[config.mk]
export PLATFORM = asap7
export DESIGN_NAME = multicycle_control_unit
export DESIGN_NICKNAME = d
export VERILOG_FILES = /design/src/rtl/multicycle_control_unit.sv
export SDC_FILE = /design/constraint.sdc
export NUM_CORES = 1
export LEC_CHECK = 0
export BUFFER_PORTS_ARGS = -buffer_cell BUFx2_ASAP7_75t_R
export CELL_PAD_IN_SITES_DETAIL_PLACEMENT = 0
export CELL_PAD_IN_SITES_GLOBAL_PLACEMENT = 1
export CORE_MARGIN = 1
export CORE_UTILIZATION = 34
export CORNER = TC
export CTS_CLUSTER_SIZE = 12
export DETAILED_ROUTE_END_ITERATION = 7
export MAX_ROUTING_LAYER = M5
export PLACE_DENSITY_LB_ADDON = 0.15
export SETUP_SLACK_MARGIN = 50.0
export SLEW_MARGIN = 20
export SYNTH_ARGS = -nofsm -noshare
export SYNTH_HDL_FRONTEND = slang
export SYNTH_SLANG_ARGS = --single-unit
[constraint.sdc]
# times in ps, capacitances in fF
create_clock -name CLK -period 220 [get_ports CLK]
set_clock_uncertainty 15 [all_clocks]
set_input_delay 22 -clock CLK [delete_from_list [all_inputs] [get_ports CLK]]
set_output_delay 22 -clock CLK [all_outputs]
set_load 5 [all_outputs]
[src/rtl/multicycle_control_unit.sv]
// Multi-cycle CPU control FSM: decodes opcode, sequences IF/ID/EXE/MEM/WB, drives datapath enables.
// Latency: 2 (jumps), 3 (branch), 4 (ALU ops, sw) or 5 (lw) cycles per instruction; outputs combinational.
// No backpressure: halt parks the FSM in ID until RST. Optional CU_OVF_STICKY_EN adds ovf_sticky output.
module multicycle_control_unit #(
    parameter logic [4:0] RA_REG = 5'd31
) (
    input  logic       CLK,
    input  logic       RST,
    input  logic [5:0] opcode,
    input  logic       zero,
    input  logic       sign,
    input  logic       overflow,
    output logic [2:0] state,
    output logic       PCWre,
    output logic       IRWre,
    output logic       ALUSrcA,
    output logic       ALUSrcB,
    output logic       ExtSel,
    output logic       DBDataSrc,
    output logic       WrRegDSrc,
    output logic [1:0] RegDst,
    output logic       RegWre,
    output logic       mRD,
    output logic       mWR,
    output logic [1:0] PCSrc,
    output logic [2:0] ALUOp,
    output logic       ifNeedOf,
`ifdef CU_OVF_STICKY_EN
    output logic       ovf_sticky,
`endif
    output logic [4:0] link_reg
);

    localparam logic [2:0] S_IF  = 3'b000;
    localparam logic [2:0] S_ID  = 3'b001;
    localparam logic [2:0] S_EXE = 3'b110;
    localparam logic [2:0] S_WB  = 3'b111;
    localparam logic [2:0] S_BR  = 3'b101;
    localparam logic [2:0] S_MA  = 3'b010;
    localparam logic [2:0] S_MEM = 3'b011;
    localparam logic [2:0] S_WBL = 3'b100;

    localparam logic [5:0] OP_ADD   = 6'b000000;
    localparam logic [5:0] OP_SUB   = 6'b000001;
    localparam logic [5:0] OP_ADDIU = 6'b000010;
    localparam logic [5:0] OP_ANDI  = 6'b010000;
    localparam logic [5:0] OP_AND   = 6'b010001;
    localparam logic [5:0] OP_ORI   = 6'b010010;
    localparam logic [5:0] OP_OR    = 6'b010011;
    localparam logic [5:0] OP_XOR   = 6'b010100;
    localparam logic [5:0] OP_SLL   = 6'b011000;
    localparam logic [5:0] OP_SLT   = 6'b100101;
    localparam logic [5:0] OP_SLTI  = 6'b100110;
    localparam logic [5:0] OP_SW    = 6'b110000;
    localparam logic [5:0] OP_LW    = 6'b110001;
    localparam logic [5:0] OP_BEQ   = 6'b110100;
    localparam logic [5:0] OP_BNE   = 6'b110101;
    localparam logic [5:0] OP_BLTZ  = 6'b110110;
    localparam logic [5:0] OP_J     = 6'b111000;
    localparam logic [5:0] OP_JR    = 6'b111001;
    localparam logic [5:0] OP_JAL   = 6'b111010;
    localparam logic [5:0] OP_HALT  = 6'b111111;

    logic       is_alu;
    logic       is_branch;
    logic       is_mem;
    logic       is_jump;
    logic       is_halt;
    logic       br_taken;
    logic       ovf_q;
    logic [2:0] next_state;

    assign link_reg = RA_REG;

    // Classify the opcode into the instruction groups that steer sequencing
    always_comb begin
        is_alu    = 1'b0;
        is_branch = 1'b0;
        is_mem    = 1'b0;
        is_jump   = 1'b0;
        is_halt   = 1'b0;
        case (opcode)
            OP_ADD, OP_SUB, OP_AND, OP_OR, OP_XOR, OP_SLT, OP_SLL,
            OP_ADDIU, OP_ANDI, OP_ORI, OP_SLTI: is_alu    = 1'b1;
            OP_BEQ, OP_BNE, OP_BLTZ:            is_branch = 1'b1;
            OP_SW, OP_LW:                       is_mem    = 1'b1;
            OP_J, OP_JR, OP_JAL:                is_jump   = 1'b1;
            OP_HALT:                            is_halt   = 1'b1;
            default: ;
        endcase
    end

    // Branch resolution from ALU flags; bltz compares rs against $0 so sign alone decides
    always_comb begin
        br_taken = 1'b0;
        case (opcode)
            OP_BEQ:  br_taken = zero;
            OP_BNE:  br_taken = ~zero;
            OP_BLTZ: br_taken = sign;
            default: br_taken = 1'b0;
        endcase
    end

    // Next-state sequencing; undefined opcodes fall back to IF and act as a nop
    always_comb begin
        next_state = S_IF;
        case (state)
            S_IF:  next_state = S_ID;
            S_ID: begin
                if (is_halt)        next_state = S_ID;
                else if (is_branch) next_state = S_BR;
                else if (is_mem)    next_state = S_MA;
                else if (is_alu)    next_state = S_EXE;
                else                next_state = S_IF;
            end
            S_EXE: next_state = S_WB;
            S_MA:  next_state = S_MEM;
            S_MEM: next_state = (opcode == OP_LW) ? S_WBL : S_IF;
            default: next_state = S_IF;
        endcase
    end

    // State register
    always_ff @(posedge CLK or posedge RST) begin
        if (RST) state <= S_IF;
        else     state <= next_state;
    end

    // Overflow capture: latched when leaving EXE, dropped once WB has used it
    always_ff @(posedge CLK or posedge RST) begin
        if (RST)                 ovf_q <= 1'b0;
        else if (state == S_EXE) ovf_q <= overflow & ifNeedOf;
        else if (state == S_WB)  ovf_q <= 1'b0;
    end

`ifdef CU_OVF_STICKY_EN
    // Sticky overflow record, cleared only by reset
    always_ff @(posedge CLK or posedge RST) begin
        if (RST)                                         ovf_sticky <= 1'b0;
        else if (state == S_EXE && overflow && ifNeedOf) ovf_sticky <= 1'b1;
    end
`endif

    // Datapath controls: operand/ALU fields follow the opcode in every state, strobes follow the state
    always_comb begin
        PCWre     = 1'b0;
        IRWre     = 1'b0;
        ALUSrcA   = 1'b0;
        ALUSrcB   = 1'b0;
        ExtSel    = 1'b0;
        DBDataSrc = 1'b0;
        WrRegDSrc = 1'b0;
        RegDst    = 2'b01;
        RegWre    = 1'b0;
        mRD       = 1'b0;
        mWR       = 1'b0;
        PCSrc     = 2'b00;
        ALUOp     = 3'b000;
        ifNeedOf  = 1'b0;

        // Reset forces the idle decode regardless of whatever sits on the opcode lines
        if (!RST) begin
            case (opcode)
                OP_ADD:   begin ALUOp = 3'b000; ifNeedOf = 1'b1; RegDst = 2'b10; end
                OP_SUB:   begin ALUOp = 3'b001; ifNeedOf = 1'b1; RegDst = 2'b10; end
                OP_AND:   begin ALUOp = 3'b100; RegDst = 2'b10; end
                OP_OR:    begin ALUOp = 3'b011; RegDst = 2'b10; end
                OP_XOR:   begin ALUOp = 3'b111; RegDst = 2'b10; end
                OP_SLT:   begin ALUOp = 3'b110; RegDst = 2'b10; end
                OP_SLL:   begin ALUOp = 3'b010; ALUSrcA = 1'b1; RegDst = 2'b10; end
                OP_ADDIU: begin ALUOp = 3'b101; ALUSrcB = 1'b1; ExtSel = 1'b1; end
                OP_ANDI:  begin ALUOp = 3'b100; ALUSrcB = 1'b1; end
                OP_ORI:   begin ALUOp = 3'b011; ALUSrcB = 1'b1; end
                OP_SLTI:  begin ALUOp = 3'b110; ALUSrcB = 1'b1; ExtSel = 1'b1; end
                OP_SW, OP_LW: begin ALUOp = 3'b101; ALUSrcB = 1'b1; ExtSel = 1'b1; end
                OP_BEQ, OP_BNE, OP_BLTZ: begin ALUOp = 3'b001; ExtSel = 1'b1; end
                OP_JAL:   RegDst = 2'b00;
                default: ;
            endcase
        end

        case (state)
            S_IF: IRWre = 1'b1;
            S_ID: begin
                if (is_jump) begin
                    PCWre = 1'b1;
                    PCSrc = (opcode == OP_JR) ? 2'b10 : 2'b11;
                    if (opcode == OP_JAL) begin
                        RegWre    = 1'b1;
                        WrRegDSrc = 1'b0;
                    end
                end else if (!is_halt && !is_branch && !is_mem && !is_alu) begin
                    PCWre = 1'b1;
                end
            end
            S_WB: begin
                PCWre     = 1'b1;
                RegWre    = ~ovf_q;
                DBDataSrc = 1'b0;
                WrRegDSrc = 1'b1;
            end
            S_BR: begin
                PCWre = 1'b1;
                PCSrc = br_taken ? 2'b01 : 2'b00;
            end
            S_MEM: begin
                if (opcode == OP_SW) begin
                    mWR   = 1'b1;
                    PCWre = 1'b1;
                end else if (opcode == OP_LW) begin
                    mRD       = 1'b1;
                    DBDataSrc = 1'b1;
                end
            end
            S_WBL: begin
                PCWre     = 1'b1;
                RegWre    = 1'b1;
                DBDataSrc = 1'b1;
                WrRegDSrc = 1'b1;
                RegDst    = 2'b01;
            end
            default: ;
        endcase
    end

endmodule

# After elaboration in Yosys (flattened, before gate mapping)
# Index checks and enable logic that the tools add are counted.
[totals]
ff_bits = 4
input_bits = 11
output_inout_bits = 26
elab_cells = 101
[op_classes]
eq_ne = 26
mux = 45
bitwise_logic = 3
n_reduce_logical = 25
[ops]
columns = ["operator", "count"]
rows = [
  ["$eq 6x6->1 const B", 11],
  ["$eq 6x5->1 const B", 6],
  ["$mux 1", 28],
  ["$pmux 3 s7", 1],
  ["$mux 3", 6],
  ["$pmux 3 s5", 1],
  ["$reduce_or 7->1", 2],
  ["$eq 3x3->1 const B", 4],
  ["$reduce_or 2->1", 6],
  ["$reduce_or 3->1", 4],
  ["$reduce_or 11->1", 1],
  ["$pmux 1 s3", 3],
  ["$pmux 2 s2", 2],
  ["$eq 3x2->1 const B", 2],
  ["$eq 6x1->1 const B", 1],
  ["$eq 6x2->1 const B", 1],
  ["$logic_not 6->1", 1],
  ["$mux 2", 3],
  ["$reduce_or 6->1", 1],
  ["$logic_not 1->1", 4],
  ["$reduce_or 4->1", 1],
  ["$eq 3x1->1 const B", 1],
  ["$logic_and 1x1->1", 3],
  ["$logic_not 3->1", 1],
  ["4 further kinds", 5],
]

# Longest topological paths before layout
# Gate-level depths: netlist (run 1).
[depth]
word_depth = 10
mapped_depth = 6
depth_no_buf = 5

# Worst setup path before layout (run 1)
# Ideal clock, no wire load.
[synth_timing]
path_type = "flip-flop to output port"
startpoint = "register state[2]"
endpoint = "output port PCSrc[0]"
arrival_time_ps = 220.6
required_time_ps = 183.0
setup_slack_ps = -37.6
path_stages_with_launch = 6
n_path_buf = 1
cell_sequence = "DFFASRHQNx1 > BUFx2 > INVx2 > AND3x1 > AO32x1 > AND5x1"
[synth_via]
elab_chain_cells = 2
elab_cells_between_ends = 3
cone_classes = "eq/ne: 2; mux: 1"
[synth_lines]
columns = ["element", "line_no", "source"]
rows = [
  ["start, declared", "13", "output logic [2:0] state,"],
  ["start signal, assigned", "126", "else state <= next_state;"],
  ["$eq 3x3->1 or $eq 3x1->1 (tied branches)", "182", "case (state)"],
  ["$pmux 2 s2 *", "182", ""],
  ["end, declared", "25", "output logic [1:0] PCSrc,"],
]
# Every way passes the cells marked *; elsewhere a longest branch is shown, timed or not.

# Final worst setup path (run 1)
[layout_timing]
startpoint = "register state[2]"
endpoint = "output port PCWre"
[layout_via]
elab_chain_cells = 3
elab_cells_between_ends = 7
cone_classes = "eq/ne: 5; mux: 1; reduce/logical: 1"
[layout_lines]
columns = ["element", "line_no", "source"]
rows = [
  ["$eq 3x3->1", "182", ""],
  ["$reduce_or 3->1 (no source line)", "-", ""],
  ["$pmux 1 s3 *", "182", ""],
  ["end, declared", "14", "output logic PCWre,"],
]
# Marks and branches as above.

==> results of run 1 <==
[metrics by stage]
| stage | std cells | setup TNS (ps) | power, mW | utilization [%] |
|---|---|---|---|---|
| floorplan | 137 | -49.0 | 0.225 | - |
| global placement | 236 | -343 | 0.309 | 52.9 |
| detailed placement | 236 | -356 | 0.310 | 52.9 |
| CTS | 255 | -393 | 0.417 | 66.1 |
| global route | 267 | -571 | 0.470 | 71.3 |
| finish | 267 | -490 | 0.457 | 71.3 |
[report_power, final]
| group | internal [mW] | switching (mW) | total, mW | leakage (nW) |
|---|---|---|---|---|
| combinational | 0.227 | 0.166 | 0.393 | 32.8 |
| sequential | 0.0342 | 0.00751 | 0.0417 | 0.660 |
| clock | 0.0137 | 0.00837 | 0.0220 | 0.205 |
| total | 0.275 | 0.182 | 0.457 | 33.7 |
[synth_stat cells, types with 2 or more instances]
cell type | instances | area share [%]
AND3x1 | 9 | 5.7
OR4x1 | 4 | 2.9
INVx3 | 2 | 1.1
AO22x1 | 3 | 2.8
OA211x2 | 2 | 1.7
AO32x1 | 4 | 3.4
OAI22x1 | 2 | 2.1
NOR2x1 | 6 | 3.8
AO221x2 | 2 | 2.3
AND4x1 | 4 | 2.9
INVx1 | 9 | 2.8
BUFx6f | 5 | 5.3
OR2x2 | 2 | 1.3
OA21x2 | 5 | 3.7
AND2x2 | 12 | 7.6
NOR2x2 | 2 | 2.1
BUFx2 | 9 | 4.7
DFFASRHQNx1 | 4 | 11
NAND2x1 | 8 | 5.1
XNOR2x2 | 3 | 3.5
AO21x1 | 14 | 8.8
AOI21x1 | 3 | 2.5
INVx2 | 3 | 1.3
[path summary, 6_finish.rpt]
| check | slack (ps) | to | startpoint | cells after the start |
|---|---|---|---|---|
| max | -55 | PCWre | state[2] | 5 |
| min | 7 | ovf_q | overflow | 4 |
| max reg2reg | -25 | ovf_q | state[2] | 8 |
| min reg2reg | 44 | ovf_q | ovf_q | 1 |
| max in group asynchronous | 166 | state[1] | RST | 3 |
| min in group asynchronous | 8 | state[2] | RST | 3 |
[final cells by class]
class / count / area (um2)
clock buffers: 3 / 0.219
multi-input cells: 95 / 11.0
fillers: 192 / 11.3
well taps: 46 / 1.34
inverters: 14 / 0.962
repair buffers: 96 / 12.6
tie cells: 9 / 0.394
flip-flops and latches: 4 / 1.52
[metal layers]
layer	wire, um	vias to the layer above	share of wire, %	GRT usage [%]
M7	0	-	0	-
M6	0	0	0	-
M5	23	0	5.4	2.08
M4	34	23	7.9	2.04
M3	204	87	48	14.7
M2	167	851	39	16.9
M1	-	631	-	-
[flip-flops by register name, summed over array words and instances, names as in the netlist]
| register | count |
|---|---|
| state | 3 |
| ovf_q | 1 |
[cells by family (layout without fill, tap and decap cells)]
family | count (synthesis) | count (layout) | share of synthesized area (%)
AO/OA/AOI/OAI | 38 | 38 | 30.3
XOR/XNOR | 4 | 4 | 4.63
buffers and inverters | 29 | 113 | 16.0
flip-flops | 4 | 4 | 10.9
other | 1 | 9 | 0.316
AND/OR/NAND/NOR | 53 | 53 | 37.8
[timing repair]
action / 4_1_cts / 5_1_grt
hold buffers: 1 / 0
setup endpoints to repair: 25 / 25
endpoints found under the hold margin: 4 / 0
pin swaps: 21 / 19
resized for setup: 102 / 22
setup buffers: 15 / 12
[critical path: stages, from the launching register on]
cell and delay (ps):
DFFASRHQNx1 73, BUFx6f 30, AND4x2 20, OR2x2 22, AO221x2 36, BUFx6f 21
==> flow_metrics.tcl, run 1 <==
set metrics [dict create \
    status "finished with violations" \
    violations "setup timing" \
    via_count 1592 \
    synthFlopType "DFFASRHQNx1" \
    routabilityCongestion 0.507 \
    final_cell_mix "39 x BUFx6f, 38 x BUFx3, 11 x AO21x1, 11 x BUFx12f" \
    critical_path_class "reg -> out" \
    cts_buffers 3 \
    initial_utilization_pct 35.3 \
    grt_use_total_pct 9.57 \
    arrival_ps 238 \
    setup-violations-final 13 \
    cts.htree.levels 1 \
    synth.avg_cell_area_um2 0.107 \
    final_antenna_net_count 0 \
    grt_pass1_wl_um 661 \
    p_per_area_nw_per_um2 16300 \
    portBuffers 31 \
    worstSetupStartpointType "register" \
    fin_crit_ps 275 \
    ys_seq_area_share_pct 10.9 \
    timing.hold.ws_ps 6.88 \
    root_buffer "BUFx2" \
    syn2layout_area_growth_pct 102 \
    grt_max_degree 10 \
    clock_sinks 4 \
    final_nets 234 \
    rsz0062_at_grt "yes" \
    synth_warnings 1 \
    worstPathRequired_ps 183 \
    leakage_nw 33.7 \
    hold_viol 0 \
    place_area_um2 20.8 \
    cts_tree "built" \
    maxSlewHeadroom_pct 84.6 \
    path_max_fanout 5 \
    io_pins 37 \
    synth-async-reset-ratio_pct 100 \
    max_freq_ghz 3.64 \
    vias_per_cell 5.96 \
    grt-ovfl-total 0 \
    dieWidth_um 8.38 \
    yosys.cell_types.count 35 \
    clk_pin_slew_ps 10 \
    min_period_over_period_pct 125 \
    ctsLongestPathBuffers 2 \
    timing.final.ws_setup_ps -54.8 \
    drt-pass1-iter-count 3 \
    hp-class "in -> reg" \
    die-area_um2 70.3 \
    antenna_cells 0 \
    design_area_um2 28.0 \
    core_area_um2 39.2 \
    end_kind "output pin" \
    dpl_worst_slack_ps -41.1 \
    drive_gt1_share_pct 68.8 \
    ys_seq_elements 4 \
    fp.dieH_um 8.38 \
    hpwl_um 313 \
    grt_pass1_vias 1412 \
    clk_latency_ps 34 \
    drt_iter0_drc 19 \
    layout_commonest_cell "BUFx6f" \
    row_count 23 \
    maxCapViolCount 0 \
    syn_area_um2 13.9 \
    wire_per_inst_um 1.61 \
    routed_wl_um 429 \
    final_max_slew_viol_count 0 \
    irDropWorstVdd_mv 4.28 \
    synth_cells 129 \
    worst_pin_slew_ps 49.2 \
    drc 0 \
]
(Power assumes the default switching activity.)
==> run 2: changes to the inputs <==
Settings changed: CELL_PAD_IN_SITES_DETAIL_PLACEMENT 0 to unset, CELL_PAD_IN_SITES_GLOBAL_PLACEMENT 1 to unset, CORE_UTILIZATION 34 to 46.
==> flow_metrics.tcl, run 2 (synthesis gave the netlist of run 1 again) <==
set metrics [dict create \
    clk_latency_ps 35 \
    grt_max_degree 10 \
    hpwl_um 299 \
    fin_crit_ps 282 \
    die-area_um2 56.1 \
    initial_utilization_pct 47.0 \
    status "finished with violations" \
    leakage_nw 30.4 \
    worstPathRequired_ps 183 \
    grt_pass1_vias 1529 \
    cts.htree.levels 1 \
    critical_path_class "reg -> out" \
    maxCapViolCount 0 \
    portBuffers 31 \
    final_antenna_net_count 0 \
    irDropWorstVdd_mv 20.4 \
    max_flop_register "state" \
    setup-violations-final 15 \
    antenna_cells 0 \
    drt-pass1-iter-count 2 \
    power_switching_mw 0.189 \
    row_count 20 \
    path_max_fanout 8 \
    fp.dieH_um 7.49 \
    multiInputGateArea_um2 11.2 \
    worstSetupStartpointType "register" \
    clock_sinks 4 \
    cts_buffers 3 \
    io_pins 37 \
    grt_use_total_pct 13.1 \
    rsz0062_at_grt "yes" \
    area.sequential_um2 1.52 \
    violations "setup timing" \
    dpl_worst_slack_ps -42.3 \
    grt_pass1_wl_um 741 \
    dieWidth_um 7.49 \
    wire_per_inst_um 2.09 \
    final_cell_mix "37 x BUFx3, 34 x BUFx6f, 12 x AO21x1" \
    final_max_slew_viol_count 0 \
    drt_iter0_drc 20 \
    largest_reg_flops 3 \
    timing.final.ws_setup_ps -61.7 \
    end_kind "output pin" \
    biggestRegsByFlops "state (3), ovf_q (1)" \
    p_per_area_nw_per_um2 17000 \
    routed_wl_um 523 \
    seq_power_share_pct 9.1 \
    drive_gt1_share_pct 67.6 \
    drc 0 \
    clk_pin_slew_ps 11 \
    fillers 108 \
    dr_wl_m3_um 270 \
    m4_wirelength_um 57 \
    design_area_um2 26.2 \
    grt-ovfl-total 0 \
    arrival_ps 245 \
    root_buffer "BUFx2" \
    via_count 1664 \
    max_freq_ghz 3.55 \
    layout_commonest_cell "BUFx3" \
    vias_per_cell 6.66 \
    final_nets 223 \
    p_int_mw 0.256 \
    worst_pin_slew_ps 40.8 \
    hp-class "in -> async" \
    routed.top_layer "M5" \
    p_sw_share_pct 42.5 \
    core_area_um2 29.5 \
    wl_m2_um 173 \
    routabilityCongestion 0.559 \
    hold_viol 0 \
    maxSlewHeadroom_pct 87.3 \
    syn2layout_area_growth_pct 89.2 \
    pwr-share-comb_pct 85.7 \
    clkPwrFrac_pct 5.2 \
    ctsLongestPathBuffers 2 \
    cts_tree "built" \
    place_area_um2 20.7 \
    min_period_over_period_pct 128 \
]
run 2: changes by cell type in the layout (fill, tap and decap cells not counted), sizes merged:
| cell | change |
|---|---|
| BUF | -11 |
run 2: area by class of cell:
type                    instances  share of cell area (%)
inverters                      14                    3.78
well taps                      40                    4.45
clock buffers                   3                   0.835
repair buffers                 85                    41.0
multi-input cells              95                    42.7
tie cells                       9                    1.50
flip-flops and latches          4                    5.79
run 2: routing by layer:
metal,up-vias,global-route usage [%]
M1,609,-
M2,898,22.2
M3,128,21.1
M4,29,2.97
M5,0,2.15
M6,0,-
M7,-,-
run 2: final timing paths:
check,start,slack (ps),cells after the start,to
worst max-delay path,state[1],-62,6,PCWre
worst min-delay path,RST,8,3,state[0]
worst max register to register,state[1],-13,7,ovf_q
worst min register to register,ovf_q,43,1,ovf_q
max in group asynchronous,RST,166,3,state[2]
min in group CLK,overflow,9,4,ovf_q
run 2: repair_timing:
action,4_1_cts,5_1_grt
resized for setup,100,11
setup buffers,12,3
hold endpoints to repair,4,0
hold buffers,1,0
gates cloned,0,0
setup endpoints to repair,25,25
pin swaps,26,18
run 2: worst max-delay path: stages (launching register included):
cell and delay (ps):
DFFASRHQNx1 62, BUFx6f 28, NOR2x2 15, AND4x2 39, OR2x2 21, AO221x2 21, BUFx6f 20
run 2: power by group through the flow:
stage / Clock, mW / Combinational, mW / Sequential (mW)
after floorplan: 0 / 0.183 / 0.0415
after global placement: 0 / 0.262 / 0.0410
after detailed placement: 0 / 0.264 / 0.0413
after global routing: 0.0245 / 0.391 / 0.0411
after CTS: 0.0223 / 0.342 / 0.0411
final: 0.0230 / 0.382 / 0.0407
run 2: stage by stage:
step / total power [mW] / util [%] / hold WS, ps / setup TNS [ps] / std cells
floorplan: 0.225 / - / -5.55 / -49.0 / 137
global route: 0.456 / 89.0 / 7.62 / -513 / 250
global placement: 0.303 / 70.2 / 24.2 / -353 / 231
finish: 0.446 / 89.0 / 8.29 / -469 / 250
CTS: 0.405 / 86.2 / 6.08 / -392 / 247
detailed placement: 0.305 / 70.2 / 25.1 / -371 / 231
==> run 3: changes to the inputs <==
Settings changed: TNS_END_PERCENT set to 50.
==> flow_metrics.tcl, run 3 (synthesis gave the netlist of run 1 again) <==
set metrics [dict create \
    cts_buffers 3 \
    endpoint "PCWre" \
    clock_sinks 4 \
    final_cell_mix "38 x BUFx3, 26 x BUFx6f, 12 x AO21x1, 12 x BUFx2, 10 x AND2x2" \
    vias_per_cell 6.29 \
    drive_gt1_share_pct 64.2 \
    final_antenna_net_count 0 \
    path_cells "BUFx3 -> AND3x2 -> INVx2 -> NOR2x1 -> AO221x2 -> BUFx6f" \
    routed_wl_um 429 \
    clk_latency_ps 35 \
    arrival_ps 244 \
    total_power_mw 0.415 \
    root_buffer "BUFx2" \
    die-area_um2 56.1 \
    irDropWorstVdd_mv 9.95 \
    cts.htree.levels 1 \
    hp-class "in -> async" \
    max_freq_ghz 3.56 \
    maxCapViolCount 0 \
    worst_r2r_endpoint "ovf_q" \
    worstReg2RegStart "state[1]" \
    fp.dieH_um 7.49 \
    crit_path_start "state[1]" \
    hpwl_um 296 \
    dieWidth_um 7.49 \
    row_count 20 \
    hold_viol 0 \
    dr_wl_m3_um 214 \
    fin_crit_ps 281 \
    grt_use_total_pct 11.2 \
    timing.final.ws_setup_ps -60.6 \
    drc 0 \
    worst_pin_slew_ps 59.3 \
    initial_utilization_pct 47.0 \
    grt_pass1_vias 1405 \
    worstPathRequired_ps 183 \
    largest_reg_flops 3 \
    maxSlewHeadroom_pct 81.5 \
    wire_per_inst_um 1.76 \
    portBuffers 31 \
    p_per_area_nw_per_um2 17400 \
    violations "setup timing" \
    routabilityCongestion 0.512 \
    ctsLongestPathBuffers 2 \
    leakage_nw 26.9 \
    grt-ovfl-total 0 \
    max_flop_register "state" \
    drt_iter0_drc 42 \
    via_count 1535 \
    cp_num_cells 6 \
    finalSetupTns_ps -568 \
    ff2ff_setup_slack_ps -21 \
    m4_wirelength_um 41 \
    cts_tree "built" \
    critical_path_class "reg -> out" \
    grt_max_degree 12 \
    path_max_fanout 5 \
    final_nets 217 \
    cpPeakStageDelay_ps 77 \
    end_kind "output pin" \
    min_period_over_period_pct 128 \
    grt_pass1_wl_um 651 \
    worstSetupStartpointType "register" \
    layout_commonest_cell "BUFx3" \
    drt-pass1-iter-count 2 \
    rsz0062_at_grt "yes" \
    status "finished with violations" \
    syn2layout_area_growth_pct 71.8 \
    setup-violations-final 18 \
    crit_slowest_cell "DFFASRHQNx1" \
    final_max_slew_viol_count 0 \
    biggestRegsByFlops "state (3), ovf_q (1)" \
    clk_pin_slew_ps 11 \
    antenna_cells 0 \
    io_pins 37 \
    wl_m2_um 161 \
    reg2reg_depth 7 \
    cp.buffers_inverters 3 \
    crit_family "flip-flops" \
    core_area_um2 29.5 \
]
## run 3: changes by cell type in the layout (fill, tap and decap cells not counted), moves of 2 or more
| cell | change |
|---|---|
| AND2x2 | +5 |
| AND2x4 | -5 |
| BUFx12f | -4 |
| BUFx2 | +3 |
| BUFx4f | +2 |
| BUFx6f | -8 |
| INVx4 | -2 |
| NAND2x1 | +2 |
| NAND2x2 | -2 |
| NOR2x1 | +2 |
| NOR2x2 | -2 |
## run 3: worst min path at each step
stage          from        to  slack (ps)  cells past startpoint
2_1_floorplan   RST     ovf_q          -6                      1
3_3_place_gp    RST     ovf_q          22                      2
3_5_place_dp    RST     ovf_q          23                      2
4_1_cts         RST     ovf_q           4                      3
5_1_grt         RST  state[1]           5                      3
6_report        RST     ovf_q           3                      3
## run 3: worst register-to-register path, stage by stage (launching register included)
cell and delay (ps):
DFFASRHQNx1 79, BUFx3 33, BUFx6f 18, BUFx12f 18, NOR2x2 12, AND4x1 28
INVx1 11, OAI21x1 9
## run 3: report_power, final
group / switching (mW) / internal (mW)
Sequential: 0.0102 / 0.0342
Combinational: 0.158 / 0.189
Clock: 0.00931 / 0.0137
## run 3: what timing repair did
action | CTS | global route
setup buffers | 5 | 6
pin swaps | 16 | 4
resized for setup | 68 | 11
setup endpoints to repair | 25 | 25
hold endpoints to repair | 4 | 0
cloned | 0 | 0
hold buffers | 1 | 0
## run 3: metrics by stage
step,hold WS [ps],area (um2),instances,setup slack (ps),util [%]
CTS,3.72,22.7,238,-58.0,77.2
floorplan,-5.55,14.7,137,-16.5,-
global placement,22.1,20.1,229,-36.2,68.3
detailed placement,23.1,20.1,229,-36.8,68.3
global route,5.11,23.8,244,-66.2,80.8
finish,2.83,23.8,244,-60.6,80.8
## run 3: area by class of cell
class                           instances  area [um2]
Multi-Input combinational cell         95        10.6
Tap cell                               40        1.17
Clock buffer                            3       0.219
Tie cell                                9       0.394
Sequential cell                         4        1.52
Inverter                               14       0.889
Fill cell                             144        5.66
Timing Repair Buffer                   79        9.05
## run 3: metal layers
layer	GRT usage (%)	part of all wire, %	vias up
M4	2.25	9.6	20
M2	19.8	38	799
M1	-	-	597
M3	17.6	50	119
M7	-	0	-
M5	1.78	2.6	0
M6	-	0	0
